File: src/rtl/instr_fetch_responder.sv
// instr_fetch_responder
// Memory-side responder for the RV32I fetch stage. PC requests are accepted on a
// valid/ready channel and turned into word reads of a fixed-latency instruction
// memory. A tag per request travels down a shift pipe that matches the memory
// latency, so every returning word meets its own PC and fault flag. Responses are
// returned in request order through a small FIFO. A flush kills every in-flight
// tag and empties the FIFO so that a branch redirect sees no stale instructions.
//
// Flow control is credit based. A credit is held from acceptance until the
// consumer pops the response. The FIFO therefore can never overflow. A pop does
// not return its credit until the next cycle, which keeps req_ready free of any
// combinational path from rsp_ready.

module instr_fetch_responder #(
   parameter int ADDR_WIDTH  = 10,
   parameter int MEM_LATENCY = 2,
   parameter int FIFO_DEPTH  = 4
) (
   input  logic                  clock,
   input  logic                  sync_reset,
   input  logic                  req_valid,
   output logic                  req_ready,
   input  logic [31:0]           req_pc,
   input  logic                  flush,
   output logic                  mem_rd_en,
   output logic [ADDR_WIDTH-1:0] mem_addr,
   input  logic [31:0]           mem_rd_data,
   output logic                  rsp_valid,
   input  logic                  rsp_ready,
   output logic [31:0]           rsp_instr,
   output logic [31:0]           rsp_pc,
   output logic                  rsp_fault
);

   localparam int PTR_W = (FIFO_DEPTH > 1) ? $clog2(FIFO_DEPTH) : 1;
   localparam int CNT_W = $clog2(FIFO_DEPTH + 1);

   localparam logic [CNT_W-1:0] DEPTH_C   = CNT_W'(FIFO_DEPTH);
   localparam logic [CNT_W-1:0] ONE_C     = CNT_W'(1);
   localparam logic [PTR_W-1:0] LAST_PTR  = PTR_W'(FIFO_DEPTH - 1);
   localparam logic [PTR_W-1:0] PTR_ONE   = PTR_W'(1);
   localparam logic [31:0]      NOP_INSTR = 32'h0000_0013;

   // Tag pipe: one slot per cycle of memory latency
   logic        r_pipeLive  [0:MEM_LATENCY-1];
   logic [31:0] r_pipePc    [0:MEM_LATENCY-1];
   logic        r_pipeFault [0:MEM_LATENCY-1];

   // Response FIFO storage and bookkeeping
   logic [31:0]      r_fifoInstr [0:FIFO_DEPTH-1];
   logic [31:0]      r_fifoPc    [0:FIFO_DEPTH-1];
   logic             r_fifoFault [0:FIFO_DEPTH-1];
   logic [PTR_W-1:0] r_wrPtr;
   logic [PTR_W-1:0] r_rdPtr;
   logic [CNT_W-1:0] r_count;

   // Outstanding requests, counted from acceptance until the response is popped
   logic [CNT_W-1:0] r_credits;

   logic        w_fault;
   logic        w_accept;
   logic        w_push;
   logic        w_pop;
   logic [31:0] w_pushInstr;

   function automatic logic [PTR_W-1:0] nextPtr(input logic [PTR_W-1:0] ptr);
      return (ptr == LAST_PTR) ? '0 : ptr + PTR_ONE;
   endfunction

   // Request side: fault classification, credit-gated ready, and the memory strobe
   always_comb begin
      w_fault   = (req_pc[1:0] != 2'b00) || (req_pc[31:ADDR_WIDTH+2] != '0);
      req_ready = !sync_reset && !flush && (r_credits < DEPTH_C);
      w_accept  = req_valid && req_ready;
      mem_rd_en = w_accept && !w_fault;
      mem_addr  = req_pc[ADDR_WIDTH+1:2];
   end

   // Response side: a live tag leaving the pipe pushes, and faults swap the data for a NOP
   always_comb begin
      w_push      = r_pipeLive[MEM_LATENCY-1] && !flush;
      w_pushInstr = r_pipeFault[MEM_LATENCY-1] ? NOP_INSTR : mem_rd_data;
      w_pop       = (r_count != '0) && rsp_ready;
      rsp_valid   = !sync_reset && (r_count != '0);
      rsp_instr   = sync_reset ? '0   : r_fifoInstr[r_rdPtr];
      rsp_pc      = sync_reset ? '0   : r_fifoPc[r_rdPtr];
      rsp_fault   = sync_reset ? 1'b0 : r_fifoFault[r_rdPtr];
   end

   // Tag pipe shifts every cycle; flush kills every tag already travelling down it
   always_ff @(posedge clock) begin
      if (sync_reset) begin
         for (int i = 0; i < MEM_LATENCY; i++) begin
            r_pipeLive[i]  <= 1'b0;
            r_pipePc[i]    <= '0;
            r_pipeFault[i] <= 1'b0;
         end
      end else begin
         r_pipeLive[0]  <= w_accept;
         r_pipePc[0]    <= req_pc;
         r_pipeFault[0] <= w_fault;
         for (int i = 1; i < MEM_LATENCY; i++) begin
            r_pipeLive[i]  <= r_pipeLive[i-1] && !flush;
            r_pipePc[i]    <= r_pipePc[i-1];
            r_pipeFault[i] <= r_pipeFault[i-1];
         end
      end
   end

   // Response FIFO; flush empties it outright, and a pop in the same cycle is simply absorbed
   always_ff @(posedge clock) begin
      if (sync_reset) begin
         for (int i = 0; i < FIFO_DEPTH; i++) begin
            r_fifoInstr[i] <= '0;
            r_fifoPc[i]    <= '0;
            r_fifoFault[i] <= 1'b0;
         end
         r_wrPtr <= '0;
         r_rdPtr <= '0;
         r_count <= '0;
      end else if (flush) begin
         r_wrPtr <= '0;
         r_rdPtr <= '0;
         r_count <= '0;
      end else begin
         if (w_push) begin
            r_fifoInstr[r_wrPtr] <= w_pushInstr;
            r_fifoPc[r_wrPtr]    <= r_pipePc[MEM_LATENCY-1];
            r_fifoFault[r_wrPtr] <= r_pipeFault[MEM_LATENCY-1];
            r_wrPtr              <= nextPtr(r_wrPtr);
         end
         if (w_pop) begin
            r_rdPtr <= nextPtr(r_rdPtr);
         end
         case ({w_push, w_pop})
            2'b10:   r_count <= r_count + ONE_C;
            2'b01:   r_count <= r_count - ONE_C;
            default: r_count <= r_count;
         endcase
      end
   end

   // Credit counter; a pop frees its credit only for the following cycle
   always_ff @(posedge clock) begin
      if (sync_reset || flush) begin
         r_credits <= '0;
      end else begin
         case ({w_accept, w_pop})
            2'b10:   r_credits <= r_credits + ONE_C;
            2'b01:   r_credits <= r_credits - ONE_C;
            default: r_credits <= r_credits;
         endcase
      end
   end

endmodule
File: config.mk
export PLATFORM = asap7
export DESIGN_NAME = instr_fetch_responder
export DESIGN_NICKNAME = d
export VERILOG_FILES = /design/src/rtl/instr_fetch_responder.sv
export SDC_FILE = /design/constraint.sdc
export NUM_CORES = 1
export LEC_CHECK = 0
export BUFFER_PORTS_ARGS = -buffer_cell BUFx4_ASAP7_75t_R
export CAP_MARGIN = 15
export CORE_ASPECT_RATIO = 1.75
export CORE_MARGIN = 1.5
export CORE_UTILIZATION = 65
export CORNER = BC
export DETAILED_ROUTE_END_ITERATION = 10
export PLACE_DENSITY = 0.86
export SYNTH_ARGS = -nofsm -noshare
export SYNTH_HDL_FRONTEND = slang
export SYNTH_SLANG_ARGS = --single-unit
File: constraint.sdc
# times in ps, capacitances in fF
create_clock -name clock -period 480 [get_ports clock]
set_input_delay 24 -clock clock [delete_from_list [all_inputs] [get_ports clock]]
set_output_delay 24 -clock clock [all_outputs]
set_load 2 [all_outputs]
File: asap7_excerpts/config.mk
# Some lines of asap7/config.mk
# A value set with ?= is a default, which the design's own settings replace.
export DONT_USE_CELLS          = *x1p*_ASAP7* *xp*_ASAP7*
export DONT_USE_CELLS          += SDF* ICG*
export PLACE_DENSITY ?= 0.60
export MIN_ROUTING_LAYER       ?= M2
export MIN_CLK_ROUTING_LAYER   ?= M4
export MAX_ROUTING_LAYER       ?= M7
File: asap7_excerpts/tech.lef
# Some lines of asap7/lef/asap7_tech_1x_201209.lef
LAYER M2
  TYPE ROUTING ;
  DIRECTION HORIZONTAL ;
  WIDTH 0.018 ;
  PITCH 0.045 0.036 ;
END M2
LAYER M3
  TYPE ROUTING ;
  DIRECTION VERTICAL ;
  PITCH 0.036 ;
  WIDTH 0.018 ;
END M3
LAYER M4
  TYPE ROUTING ;
  DIRECTION HORIZONTAL ;
  PITCH 0.048 ;
  WIDTH 0.024 ;
END M4
LAYER M5
  TYPE ROUTING ;
  DIRECTION VERTICAL ;
  PITCH 0.048 ;
  WIDTH 0.024 ;
END M5
LAYER M6
  TYPE ROUTING ;
  DIRECTION HORIZONTAL ;
  PITCH 0.064 ;
  WIDTH 0.032 ;
END M6
LAYER M7
  TYPE ROUTING ;
  DIRECTION VERTICAL ;
  PITCH 0.064 ;
  WIDTH 0.032 ;
  TYPE ROUTING ;
  DIRECTION VERTICAL ;
END M7
# Some lines of asap7/lef/asap7sc7p5t_28_R_1x_220121a.lef
SITE asap7sc7p5t
  CLASS CORE ;
  SIZE 0.054 BY 0.270 ;
END asap7sc7p5t
File: asap7_excerpts/setRC.tcl
# Some lines of asap7/setRC.tcl
# kohm/um and fF/um, for estimates until the routed wires are extracted.
set_layer_rc -layer M2 -resistance 4.62311E-02 -capacitance 1.84542E-01
set_layer_rc -layer M3 -resistance 3.63251E-02 -capacitance 1.53955E-01
set_layer_rc -layer M4 -resistance 2.03083E-02 -capacitance 1.89434E-01
set_layer_rc -layer M5 -resistance 1.93005E-02 -capacitance 1.71593E-01
set_layer_rc -layer M6 -resistance 1.18619E-02 -capacitance 1.76146E-01
set_layer_rc -layer M7 -resistance 1.25311E-02 -capacitance 1.47030E-01
set_wire_rc -signal -resistance 3.23151E-02 -capacitance 1.73323E-01
set_wire_rc -clock -resistance 5.13971E-02 -capacitance 1.44549E-01
File: asap7_excerpts/cells.lib
/* Parts of the Liberty data used for synthesis and timing (excerpt, values as in the source).
   Cells: for some kinds of gate, the type with the most instances after synthesis of the first run.
   Some cells of the worst setup path after layout of the first run are included. Some of that
   path's arcs have their delay table, with only the index points near the path's slews and loads.
   Units and nominal conditions, the same in each file, are given once. Everything else is left out.
   */
/* asap7/lib/NLDM/asap7sc7p5t_INVBUF_RVT_FF_nldm_220122.lib.gz */
library (asap7sc7p5t_INVBUF_RVT_FF_nldm_211120) {
  delay_model : table_lookup;
  capacitive_load_unit (1,ff);
  leakage_power_unit : "1pW";
  time_unit : "1ps";
  voltage_unit : "1V";
  input_threshold_pct_fall : 50;
  input_threshold_pct_rise : 50;
  nom_temperature : 0;
  nom_voltage : 0.77;
  output_threshold_pct_fall : 50;
  output_threshold_pct_rise : 50;
  slew_lower_threshold_pct_fall : 10;
  slew_lower_threshold_pct_rise : 10;
  slew_upper_threshold_pct_fall : 90;
  slew_upper_threshold_pct_rise : 90;
  operating_conditions (PVT_0P77V_0C) {
    process : 1;
    temperature : 0;
    voltage : 0.77;
  }
  lu_table_template (delay_template_7x7_x1) {
    variable_1 : input_net_transition;
    variable_2 : total_output_net_capacitance;
  }
  cell (BUFx3_ASAP7_75t_R) {
    area : 0.08748;
    pin (Y) {
      direction : output;
      function : "A";
      timing () {
        related_pin : "A";
        timing_sense : positive_unate;
        timing_type : combinational;
        cell_fall (delay_template_7x7_x1) {
          index_1 ("80, 160");
          index_2 ("23.04, 46.08");
          values ( \
            "47.0131, 64.9496", \
            "56.6964, 74.5096" \
          );
        }
      }
    }
    pin (A) {
      direction : input;
      capacitance : 0.693513;
      rise_capacitance : 0.693366;
      fall_capacitance : 0.693513;
    }
  }
  cell (BUFx4_ASAP7_75t_R) {
    area : 0.10206;
    pin (Y) {
      direction : output;
      function : "A";
      timing () {
        related_pin : "A";
        timing_sense : positive_unate;
        timing_type : combinational;
        cell_fall (delay_template_7x7_x1) {
          index_1 ("5, 10, 20");
          index_2 ("2.88, 5.76, 11.52");
          values ( \
            "18.9473, 21.5124, 25.7711", \
            "20.4529, 23.065, 27.3391", \
            "23.9217, 26.5185, 30.7907" \
          );
        }
      }
    }
    pin (A) {
      direction : input;
      capacitance : 0.581966;
      rise_capacitance : 0.581966;
      fall_capacitance : 0.581489;
    }
  }
}
/* asap7/lib/NLDM/asap7sc7p5t_OA_RVT_FF_nldm_211120.lib.gz */
library (asap7sc7p5t_OA_RVT_FF_nldm_211120) {
  lu_table_template (delay_template_7x7_x1) {
    variable_1 : input_net_transition;
    variable_2 : total_output_net_capacitance;
  }
  cell (OA211x2_ASAP7_75t_R) {
    area : 0.11664;
    pin (Y) {
      direction : output;
      function : "(A1 * B * C) + (A2 * B * C)";
      timing () {
        related_pin : "A2";
        timing_sense : positive_unate;
        timing_type : combinational;
        cell_fall (delay_template_7x7_x1) {
          index_1 ("20, 40, 80");
          index_2 ("1.44, 2.88");
          values ( \
            "26.6167, 29.4031", \
            "32.2548, 35.0184", \
            "40.6716, 43.6046" \
          );
        }
      }
    }
    pin (A1) {
      direction : input;
      capacitance : 0.541166;
      rise_capacitance : 0.536639;
      fall_capacitance : 0.541166;
    }
    pin (A2) {
      direction : input;
      capacitance : 0.570419;
      rise_capacitance : 0.570067;
      fall_capacitance : 0.570419;
    }
    pin (B) {
      direction : input;
      capacitance : 0.437017;
      rise_capacitance : 0.437017;
      fall_capacitance : 0.430291;
    }
    pin (C) {
      direction : input;
      capacitance : 0.447261;
      rise_capacitance : 0.447261;
      fall_capacitance : 0.439142;
    }
  }
  cell (OA21x2_ASAP7_75t_R) {
    area : 0.10206;
    pin (Y) {
      direction : output;
      function : "(A1 * B) + (A2 * B)";
      timing () {
        related_pin : "A2";
        timing_sense : positive_unate;
        timing_type : combinational;
        cell_fall (delay_template_7x7_x1) {
          index_1 ("10, 20");
          index_2 ("1.44, 2.88, 5.76");
          values ( \
            "18.2879, 20.7219, 24.8418", \
            "21.2878, 23.7336, 27.8441" \
          );
        }
      }
    }
    pin (A1) {
      direction : input;
      capacitance : 0.618357;
      rise_capacitance : 0.61012;
      fall_capacitance : 0.618357;
    }
    pin (A2) {
      direction : input;
      capacitance : 0.64849;
      rise_capacitance : 0.64849;
      fall_capacitance : 0.648421;
    }
    pin (B) {
      direction : input;
      capacitance : 0.636321;
      rise_capacitance : 0.636321;
      fall_capacitance : 0.629252;
    }
  }
  cell (OAI21x1_ASAP7_75t_R) {
    area : 0.11664;
    leakage_power () {
      value : 91.5746;
    }
    pin (Y) {
      direction : output;
      function : "(!A1 * !A2) + (!B)";
    }
    pin (A1) {
      direction : input;
      capacitance : 1.23921;
      rise_capacitance : 1.23921;
      fall_capacitance : 1.22492;
    }
    pin (A2) {
      direction : input;
      capacitance : 1.07892;
      rise_capacitance : 1.07761;
      fall_capacitance : 1.07892;
    }
    pin (B) {
      direction : input;
      capacitance : 1.37889;
      rise_capacitance : 1.37827;
      fall_capacitance : 1.37889;
    }
  }
}
/* asap7/lib/NLDM/asap7sc7p5t_SIMPLE_RVT_FF_nldm_211120.lib.gz */
library (asap7sc7p5t_SIMPLE_RVT_FF_nldm_250407) {
  cell (NAND2x1_ASAP7_75t_R) {
    area : 0.08748;
    cell_leakage_power : 73.0228;
    leakage_power () {
      value : 73.0228;
    }
    pin (Y) {
      direction : output;
      function : "(!A) + (!B)";
    }
    pin (A) {
      direction : input;
      capacitance : 1.07898;
      rise_capacitance : 1.07898;
      fall_capacitance : 1.04531;
    }
    pin (B) {
      direction : input;
      capacitance : 1.08055;
      rise_capacitance : 1.07894;
      fall_capacitance : 1.08055;
    }
  }
  cell (OR3x1_ASAP7_75t_R) {
    area : 0.08748;
    cell_leakage_power : 72.8067;
    leakage_power () {
      value : 72.8067;
    }
    pin (Y) {
      direction : output;
      function : "(A) + (B) + (C)";
    }
    pin (A) {
      direction : input;
      capacitance : 0.653695;
      rise_capacitance : 0.653695;
      fall_capacitance : 0.652467;
    }
    pin (B) {
      direction : input;
      capacitance : 0.613187;
      rise_capacitance : 0.60146;
      fall_capacitance : 0.613187;
    }
    pin (C) {
      direction : input;
      capacitance : 0.646268;
      rise_capacitance : 0.633163;
      fall_capacitance : 0.646268;
    }
  }
}
/* asap7/lib/NLDM/asap7sc7p5t_SEQ_RVT_FF_nldm_220123.lib */
library (asap7sc7p5t_SEQ_RVT_FF_nldm_220123) {
  lu_table_template (delay_template_7x7) {
    variable_1 : input_net_transition;
    variable_2 : total_output_net_capacitance;
  }
  cell (DFFHQNx1_ASAP7_75t_R) {
    area : 0.2916;
    leakage_power () {
      value : 150.698;
    }
    pin (QN) {
      direction : output;
      function : "IQN";
    }
    pin (CLK) {
      direction : input;
      capacitance : 0.52201;
      rise_capacitance : 0.517449;
      fall_capacitance : 0.52201;
    }
    pin (D) {
      direction : input;
      capacitance : 0.62135;
      rise_capacitance : 0.62135;
      fall_capacitance : 0.619256;
    }
    ff (IQN,IQNN) {
      clocked_on : "CLK";
      next_state : "!D";
    }
  }
  cell (DFFHQNx3_ASAP7_75t_R) {
    area : 0.32076;
    pin (QN) {
      direction : output;
      function : "IQN";
      timing () {
        related_pin : "CLK";
        timing_sense : non_unate;
        timing_type : rising_edge;
        cell_fall (delay_template_7x7) {
          index_1 ("5, 10, 20, 40");
          index_2 ("46.08, 92.16");
          values ( \
            "96.2935, 133.719", \
            "97.8487, 135.27", \
            "100.596, 138.019", \
            "104.538, 141.963" \
          );
        }
      }
    }
    pin (CLK) {
      direction : input;
      capacitance : 0.522174;
      rise_capacitance : 0.518012;
      fall_capacitance : 0.522174;
    }
    pin (D) {
      direction : input;
      capacitance : 0.621641;
      rise_capacitance : 0.621641;
      fall_capacitance : 0.619516;
    }
    ff (IQN,IQNN) {
      clocked_on : "CLK";
      next_state : "!D";
    }
  }
}
-- Use of the excerpt's cells after synthesis of the first run
- instances and area (cell type ; number ; total area (um^2)):
    DFFHQNx1 ; 340 ; 99.144
    OR3x1 ; 175 ; 15.309
    OAI21x1 ; 174 ; 20.295
    NAND2x1 ; 166 ; 14.522
    OA211x2 ; 132 ; 15.396
    OA21x2 ; 71 ; 7.246
    BUFx3 ; 10 ; 0.875
    other types (25) ; 535 ; 44.892
    all cells ; 1603 ; 217.679

-- Slew, load and delay along the final worst setup path of the first run
Loads are pin plus wire capacitance. Wire resistance can move a delay away from a plain table lookup.
- path kind: register to output
- clock arrival at the launching flip-flop: 64.7 ps
- arc by arc (cell type ; timing arc ; edges ; wire delay to the input (ps) ; input transition (ps) ; output load (fF) ; arc delay (ps)):
    DFFHQNx3 ; CLK to QN ; rise to fall ; 0.0 ; 15.2 ; 67.81 ; 110.2
    BUFx3 ; A to Y ; fall to fall ; 15.6 ; 147.8 ; 29.40 ; 58.4
    OA211x2 ; A2 to Y ; fall to fall ; 4.4 ; 58.6 ; 0.93 ; 35.1
    OA21x2 ; A2 to Y ; fall to fall ; 0.1 ; 12.9 ; 1.14 ; 18.6
    BUFx4 ; A to Y ; fall to fall ; 0.1 ; 9.8 ; 2.30 ; 19.8
- arrival time: 327.3 ps
- data required time: 456.0 ps
- setup slack: 128.7 ps

==> qor.yml, run 1 <==
status: "finished, final reports clean"
reg2reg_to: "r_fifoInstr[3][10]$_DFFE_PP_"
cts.htree.levels: 1
synth-warning-count: 1
maxSlewHeadroom_pct: 28.8
synth_common_cells: "DFFHQNx1, OR3x1, OAI21x1"
seq_area_um2: 99.2
rsz0062_at_grt: "no"
cts_buffers: 16
dp_cells: 1791
setup_tns_ps: 0
synth_most_common_cell: "DFFHQNx1"
synthCells: 1603
fmax_mhz: 2850
yosys-top-cells-area: "DFFHQNx1, OAI21x1, OA211x2"
r2r_slack_ps: 201
synth-main-ff-cell: "DFFHQNx1"
grt_usage_pct: 11.7
crit_path_start_kind: "register"
cp_data_required_time_ps: 456
layoutNonFillerInstCount: 1985
grt_pass1_vias: 14462
grt_overflow: 0
clockBufferDepth: 3
tritoncts: "built"
min_period_ps: 351
finalWeightedCongestion: 0.548
drtIter0Drc: 441
final-max-slew-violation-count: 0
peakVddDrop_mv: 3.84
fp.dieW_um: 16.8
worst_pin_slew_ps: 228
yosysSeqAreaShare_pct: 45.5
r2r_start: "r_pipeLive[0][1]$_SDFF_PP0_"
die_area_um2: 458
r2r_cells: 5
wl_mm: 4.59
holdPathStages: 4
hpwl_mm: 2.68
drt_pre_antenna_iters: 4
antenna_left: 0
post_drt_wl_per_cell_um: 2.31
core_area_um2: 331
min_to: "r_fifoInstr[2][19]$_SDFFCE_PN0P_"
clk_pin_slew_worst_paths_ps: 20
clock_tree.root_cell: "BUFx8"
final.setup_skew_ps: 6.92
fin_nets: 1867
drc: 0
synth_area_leader_cell: "DFFHQNx1"
clk_latency_ps: 67
synth_nets: 1673
yosys.area.top_type_share_pct: 45.5
numClockSinks: 340
fin_crit_sh_pct: 73.2
hp-start: "mem_rd_data[19]"
multi_input_area_um2: 97.6
maxCapViolCount: 0
synth.avg_cell_area_um2: 0.136
placementRows: 89
areaGrowthSynthToFinish_pct: 12.2
ios: 147
fillers: 1453
die_h_um: 27.2
grt_max_degree: 151
synth_cell_types: 32
postCtsSetupRepairBufs: 0
n_antenna_cell: 0
start_util_pct: 65.8
vias: 15308
crit_arrival_ps: 327
io_buffers: 146
setup_viol: 0
async_reset_ff_share_pct: 0
min-delay-path-class: "primary input to register"
p_leak_nw: 159
syn-cell-area_um2: 218
hold_violations: 0
grt_pass1_wl_mm: 7.19
p_per_area_nw_per_um2: 7730
vias_per_cell: 7.71
cp_max_fo: 67
ys_ff_latch: 340
drive_above_1_share_pct: 34.6
endpoint_kind: "primary output"
crit_type: "register to primary output"
## power breakdown
group | internal [mW] | leakage [nW] | total, mW | switching (mW)
Combinational | 0.0560 | 97.1 | 0.112 | 0.0562
Sequential | 1.07 | 55.9 | 1.08 | 0.0121
Clock | 0.327 | 5.87 | 0.693 | 0.365
## routing by layer
metal / wire, um / vias up / track usage, %
M7: 0 / - / 0
M6: 0 / 0 / 0
M5: 115 / 0 / 2.13
M4: 513 / 126 / 2.23
M3: 2440 / 1037 / 26.6
M2: 1510 / 8302 / 25.4
M1: - / 5843 / -
## sequential cells by signal (all words and copies together), names as in the netlist, named ones only
name / count
r_pipeLive: 2
r_pipeFault: 2
r_credits: 3
r_pipePc: 64
r_wrPtr: 2
r_fifoPc: 128
r_count: 3
r_fifoFault: 4
r_fifoInstr: 128
r_rdPtr: 2
## cell usage in the layout (no fill, tap or decap), drive strengths merged, types with 36 or more instances in the layout
master	instances
NAND2	166
BUF	359
OA21	71
OR3	175
INV	152
AND2	43
OAI21	174
OA211	132
DFFHQN	340
AND3	37
NOR2	36
## repair_timing
item / 4_1_cts / 5_1_grt
endpoints found under the hold margin: 165 / 5
gates resized for setup: 0 / 0
hold buffers: 161 / 5
## cell type report
cell class,instances,area share [%]
sequential,340,40.6
multi-input combinational,955,39.9
timing repair buffer,337,12.1
inverter,147,2.64
clock buffer,22,2.27
tap,178,2.12
clock inverter,6,0.322
## metrics by stage
step                power (mW)  util [%]  instance area [um2]  hold WS (ps)  setup WS, ps
global placement          1.20      68.2                  226          31.0           173
CTS                       1.89      73.7                  244        0.0281           133
global route              1.92      73.8                  244        0.0565           119
finish                    1.89      73.8                  244          1.26           129
floorplan                 1.18         -                  218          26.2           276
detailed placement        1.20      68.2                  226          30.3           172
## logic make-up after synthesis
family,count (synthesis),share of synthesized area (%)
xor+xnor,3,0.221
buf+inv,308,9.65
flops,340,45.5
compound gates,472,25.0
fa+ha+maj,1,0.0938
simple gates,479,19.5
## worst max-delay path, stage by stage (launching register included)
cell and delay [ps]:
DFFHQNx3 110, BUFx3 58, OA211x2 35, OA21x2 19, BUFx4 20
## worst max-delay path by stage
stage | slack (ps) | start | depth (start not counted) | to
2_1_floorplan | 276 | r_count[0]$_SDFFE_PP0P_ | 8 | r_credits[1]$_SDFFE_PP0P_
3_3_place_gp | 173 | sync_reset | 6 | r_fifoPc[0][3]$_SDFFCE_PN0P_
3_5_place_dp | 172 | sync_reset | 6 | r_fifoPc[0][9]$_SDFFCE_PN0P_
4_1_cts | 133 | register | 4 | rsp_pc[3]
5_1_grt | 119 | register | 5 | rsp_pc[7]
6_report | 129 | register | 4 | rsp_pc[3]
No activity file was read; power rests on OpenSTA's default activity.
==> run 2: changes to the inputs <==
- ABC_AREA: not set -> 1
- CORE_UTILIZATION: 65 -> 54
- PLACE_DENSITY: 0.86 -> 0.76
- clock period: 480 -> 298 ps (I/O delays scaled with it)
==> qor.yml, run 2 <==
io_buffers: 146
clk_pin_slew_worst_paths_ps: 19
start_util_pct: 54.5
p_per_area_nw_per_um2: 13400
synth_cell_types: 27
placed_area_um2: 214
cp_max_fo: 130
clockBufferDepth: 3
crit_path_start_kind: "register"
grt_pass1_wl_mm: 6.77
synth-warning-count: 1
hold_violations: 0
fin_crit_sh_pct: 97.8
netSwitchingFraction_pct: 23.0
setup_tns_ps: 0
cpMostUsedCell: "AO21x1"
synth_common_cells: "DFFHQNx1, AO21x1, OAI22x1"
yosys-top-cells-area: "DFFHQNx1, OAI22x1, AO21x1"
hp-start: "req_pc[15]"
wl_mm: 4.34
peakVddDrop_mv: 7.17
final-max-slew-violation-count: 0
grt_max_degree: 131
final_cell_mix: "DFFHQNx1, AO21x1, OAI22x1"
placementRows: 94
yosysSeqAreaShare_pct: 49.1
syn-cell-area_um2: 202
finalWeightedCongestion: 0.549
r2r_slack_ps: 35
maxSlewHeadroom_pct: 34.2
min-delay-path-class: "primary input to register"
seqPwrFrac_pct: 56.1
total_power_mw: 3.14
grt_usage_pct: 10.2
synthCells: 1347
endpoint: "rsp_instr[23]"
vias: 13455
max_stage_delay_ps: 52
n_antenna_cell: 0
crit_arrival_ps: 276
crit_buf_inv: 2
grt_overflow: 0
min_period_ps: 291
fmax_mhz: 3430
final_area_um2: 235
synth.avg_cell_area_um2: 0.150
ys_ff_latch: 340
areaGrowthSynthToFinish_pct: 16.4
clk_latency_ps: 66
reg2reg_to: "r_fifoInstr[0][26]$_SDFFCE_PN0P_"
synth_nets: 1417
antenna_left: 0
final_common_cell: "DFFHQNx1"
grt_pass1_vias: 12873
r2r_start: "r_pipeLive[0][1]$_SDFF_PP0_"
slowest_stage: "DFFHQNx2"
synth-main-ff-cell: "DFFHQNx1"
p_int_mw: 2.42
p_comb_share_pct: 7.5
cp_data_required_time_ps: 283
drc: 0
synth_most_common_cell: "DFFHQNx1"
yosys.area.top_type_share_pct: 49.1
drive_above_1_share_pct: 30.4
endpoint_kind: "primary output"
synth_area_leader_cell: "DFFHQNx1"
status: "finished, final reports clean"
path_cells: "BUFx12f, AO21x1, AO21x1, AOI21x1, BUFx4"
r2r_cells: 6
drtIter0Drc: 236
final.setup_skew_ps: 6.70
ios: 147
p_leak_nw: 140
reg_top3: "r_fifoInstr: 128 flops, r_fifoPc: 128 flops, r_pipePc: 64 flops"
fp.dieW_um: 17.6
p_sw_mw: 0.722
maxCapViolCount: 0
path_delay_family: "compound AO/OA/AOI/OAI gates"
cts.htree.levels: 1
die_h_um: 28.6
setup_viol: 0
vias_per_cell: 7.48
drt_pre_antenna_iters: 4
cts_buffers: 17
worst_pin_slew_ps: 210
fillers: 1740
tritoncts: "built"
crit_cells: 5
die_area_um2: 503
numClockSinks: 340
hpwl_mm: 2.62
crit_type: "register to primary output"
pwr-share-clk_pct: 36.4
async_reset_ff_share_pct: 0
core_area_um2: 370
fin_nets: 1674
post_drt_wl_per_cell_um: 2.41
clock_tree.root_cell: "BUFx8"
[run 2: cell count changes in the layout (fill, tap and decap cells not counted), moves of 66 or more]
cell,before,now
AO21x1,29,267
OR3x1,175,1
OAI21x1,174,7
OAI22x1,33,195
NAND2x1,166,26
OA211x2,132,0
AOI21x1,1,106
OA21x2,71,5
[run 2: repair_timing]
action / in CTS / in global routing
hold buffers: 184 / 6
setup endpoints to repair: 0 / 25
gates resized for setup: 0 / 8
hold endpoints to repair: 175 / 9
setup buffers: 0 / 0
[run 2: worst min path at each step]
| stage | endpoint | slack [ps] | cells past startpoint |
|---|---|---|---|
| after floorplan | r_pipePc[0][0]$_SDFF_PP0_ | 17 | 1 |
| after global placement | r_pipeFault[0][1]$_SDFF_PP0_ | 31 | 1 |
| after detailed placement | r_pipeFault[0][1]$_SDFF_PP0_ | 32 | 1 |
| after CTS | r_pipePc[0][21]$_SDFF_PP0_ | 0.05 | 5 |
| after global routing | r_pipePc[0][15]$_SDFF_PP0_ | 0.5 | 5 |
| final | r_pipePc[0][15]$_SDFF_PP0_ | 2 | 5 |
[run 2: per-stage QoR]
step,setup WS [ps],util [%],instances,hold WS [ps]
floorplan,86.8,-,1347,17.1
global placement,62.8,57.9,1583,31.5
detailed placement,59.4,57.9,1583,31.9
CTS,7.31,63.3,1793,0.0510
global route,-3.77,63.5,1799,0.537
finish,6.68,63.5,1799,1.72
[run 2: area by class of cell]
type / instances / area (um2) / area share, %
repair buffers: 368 / 32.8 / 14.0
flip-flops and latches: 340 / 99.2 / 42.2
multi-input cells: 791 / 87.1 / 37.1
clock buffers: 24 / 6.02 / 2.56
well taps: 188 / 5.48 / 2.33
inverters: 86 / 3.88 / 1.65
clock inverters: 2 / 0.423 / 0.180
[run 2: power by group through the flow]
| stage | clock network [mW] | logic, mW | registers [mW] |
|---|---|---|---|
| after floorplan | 0 | 0.137 | 1.82 |
| after global placement | 0 | 0.181 | 1.82 |
| after detailed placement | 0 | 0.182 | 1.82 |
| after CTS | 1.15 | 0.232 | 1.77 |
| after global routing | 1.19 | 0.244 | 1.76 |
| final | 1.15 | 0.235 | 1.76 |
[run 2: worst register-to-register path, stage delays in order, from the launching register on]
cell	delay (ps)
DFFHQNx1	40
NOR2x1	30
NAND2x2	17
NOR2x1	22
NAND2x2	13
BUFx6f	29
OAI22x1	93
[run 2: routing by layer]
layer  GRT usage (%)  routed length, um  vias to the layer above
M7                 0                  0                        -
M6                 0                  0                        0
M5              1.54                 78                        0
M4              2.08                409                       80
M3              22.1               2260                      700
M2              23.7               1600                     7471
M1                 -                  -                     5204
[run 2: logic make-up after synthesis]
| group | after synthesis | synth area share, % |
|---|---|---|
| AOI/OAI and AO/OA | 614 | 34.7 |
| adders and majority gates | 1 | 0.101 |
| buffers and inverters | 216 | 7.82 |
| DFF | 340 | 49.1 |
| and+or+nand+nor | 176 | 8.26 |
==> run 3: changes to the inputs <==
- CORE_UTILIZATION: 54 -> 64
- PLACE_DENSITY: 0.76 -> 0.85
- clock period: 298 -> 360 ps (I/O delays scaled with it)
==> qor.yml, run 3 (synthesis results as in run 2) <==
cts_resized: 0
drt_pre_antenna_iters: 4
vias_per_cell: 7.61
clock_tree.root_cell: "BUFx8"
antenna_left: 0
fin_nets: 1641
io_buffers: 146
crit_type: "register to primary output"
p_per_area_nw_per_um2: 11100
start_util_pct: 64.9
areaGrowthSynthToFinish_pct: 14.4
ios: 147
fmax_mhz: 2820
setup_tns_ps: 0
top_usage_layer: "M2"
clk_pin_slew_worst_paths_ps: 17
numClockSinks: 340
grt_max_degree: 131
r2r_cells: 7
fin_crit_sh_pct: 98.4
final_common_cell: "DFFHQNx1"
vias: 13317
placementRows: 86
maxSlewHeadroom_pct: 7.75
min_period_ps: 354
maxCapViolCount: 0
cp_data_required_time_ps: 342
rsz0062_at_grt: "no"
n_antenna_cell: 0
wl_mm: 4.24
use_m3_pct: 25.4
endpoint: "rsp_instr[25]"
core_area_um2: 311
die_h_um: 26.5
cts_buffers: 16
grt_overflow: 0
clockBufferDepth: 3
drive_above_1_share_pct: 29.0
endpoint_kind: "primary output"
status: "finished, final reports clean"
grtUsagem4_pct: 2.45
crit_path_start_kind: "register"
finalWeightedCongestion: 0.544
postCtsSetupRepairBufs: 0
grt_util_m2_pct: 26.1
clk_latency_ps: 67
r2r_start: "r_pipeLive[0][1]$_SDFF_PP0_"
crit_arrival_ps: 336
grt_pass1_wl_mm: 6.62
grt_usage_pct: 11.6
final.setup_skew_ps: 8.39
fillers: 1355
final_cell_mix: "DFFHQNx1, AO21x1, OAI22x1"
fp.dieW_um: 16.4
placed_area_um2: 213
p_leak_nw: 136
drtIter0Drc: 238
peakVddDrop_mv: 4.49
tritoncts: "built"
final-max-slew-violation-count: 0
hpwl_mm: 2.57
cts.htree.levels: 1
r2r_slack_ps: 71
worst_pin_slew_ps: 295
reg2reg_to: "r_fifoInstr[0][25]$_SDFFCE_PN0P_"
post_drt_wl_per_cell_um: 2.42
drc: 0
final_area_um2: 231
reg_top3: "r_fifoInstr: 128 flops, r_fifoPc: 128 flops, r_pipePc: 64 flops"
setup_viol: 0
total_power_mw: 2.56
cp_max_fo: 130
grt_pass1_vias: 12562
hold_violations: 0
die_area_um2: 435
min-delay-path-class: "primary input to register"
==> run 3: cell types whose count changed in the layout (fill, tap and decap cells not counted), sizes merged <==
| cell | change |
|---|---|
| INV | +4 |
| BUF | -35 |
| CKINVDC | -1 |
==> run 3: cell type report <==
type | count | area [um2] | area share [%]
flip-flops and latches | 340 | 99.2 | 42.9
multi-input cells | 791 | 87.1 | 37.7
repair buffers | 336 | 29.8 | 12.9
clock buffers | 21 | 5.51 | 2.39
well taps | 172 | 5.02 | 2.17
inverters | 86 | 3.85 | 1.67
clock inverters | 5 | 0.408 | 0.177
==> run 3: worst min path at each step <==
stage	start	to	slack [ps]	depth (start not counted)
after floorplan	req_pc[0]	r_pipePc[0][0]$_SDFF_PP0_	20	1
after global placement	r_pipeFault[0][0]$_SDFF_PP0_	r_pipeFault[0][1]$_SDFF_PP0_	31	1
after detailed placement	r_pipeFault[0][0]$_SDFF_PP0_	r_pipeFault[0][1]$_SDFF_PP0_	31	1
after CTS	mem_rd_data[22]	r_fifoInstr[2][22]$_SDFFCE_PN0P_	0.7	5
after global routing	req_pc[8]	r_pipePc[0][8]$_SDFF_PP0_	0.4	5
final	mem_rd_data[30]	r_fifoInstr[2][30]$_SDFFCE_PN0P_	3	5
==> run 3: through the flow <==
stage                     utilization (%)  setup slack, ps  hold slack [ps]  instances
after global placement               68.4             88.8             31.0       1557
final                                74.2             5.68             2.94       1751
after CTS                            74.2             57.4            0.691       1751
after floorplan                         -              149             20.2       1347
after global routing                 74.2             8.97            0.420       1751
after detailed placement             68.4             87.5             31.1       1557
==> run 3: metal layers <==
layer  wire length (um)  part of all wire, %
M2                 1440                   34
M3                 2240                   53
M4                  466                   11
M5                   91                  2.1
M6                    0                    0
M7                    0                    0
==> run 3: repair_timing <==
item                                   in CTS  in global routing
endpoints found under the hold margin     178                  0
hold buffers                              168                  0
setup endpoints to repair                   0                  0
==> run 3: critical path: stages (launching register included) <==
cell	delay [ps]
DFFHQNx2	47
BUFx6f	34
AO21x1	44
AO21x1	19
AOI21x1	12
BUFx4	27
==> run 3: where the power goes <==
| part | switching, mW | leakage (nW) | total, mW | internal, mW |
|---|---|---|---|---|
| sequential | 0.0203 | 55.6 | 1.46 | 1.44 |
| clock | 0.474 | 5.72 | 0.908 | 0.434 |
| combinational | 0.0960 | 75.1 | 0.189 | 0.0934 |
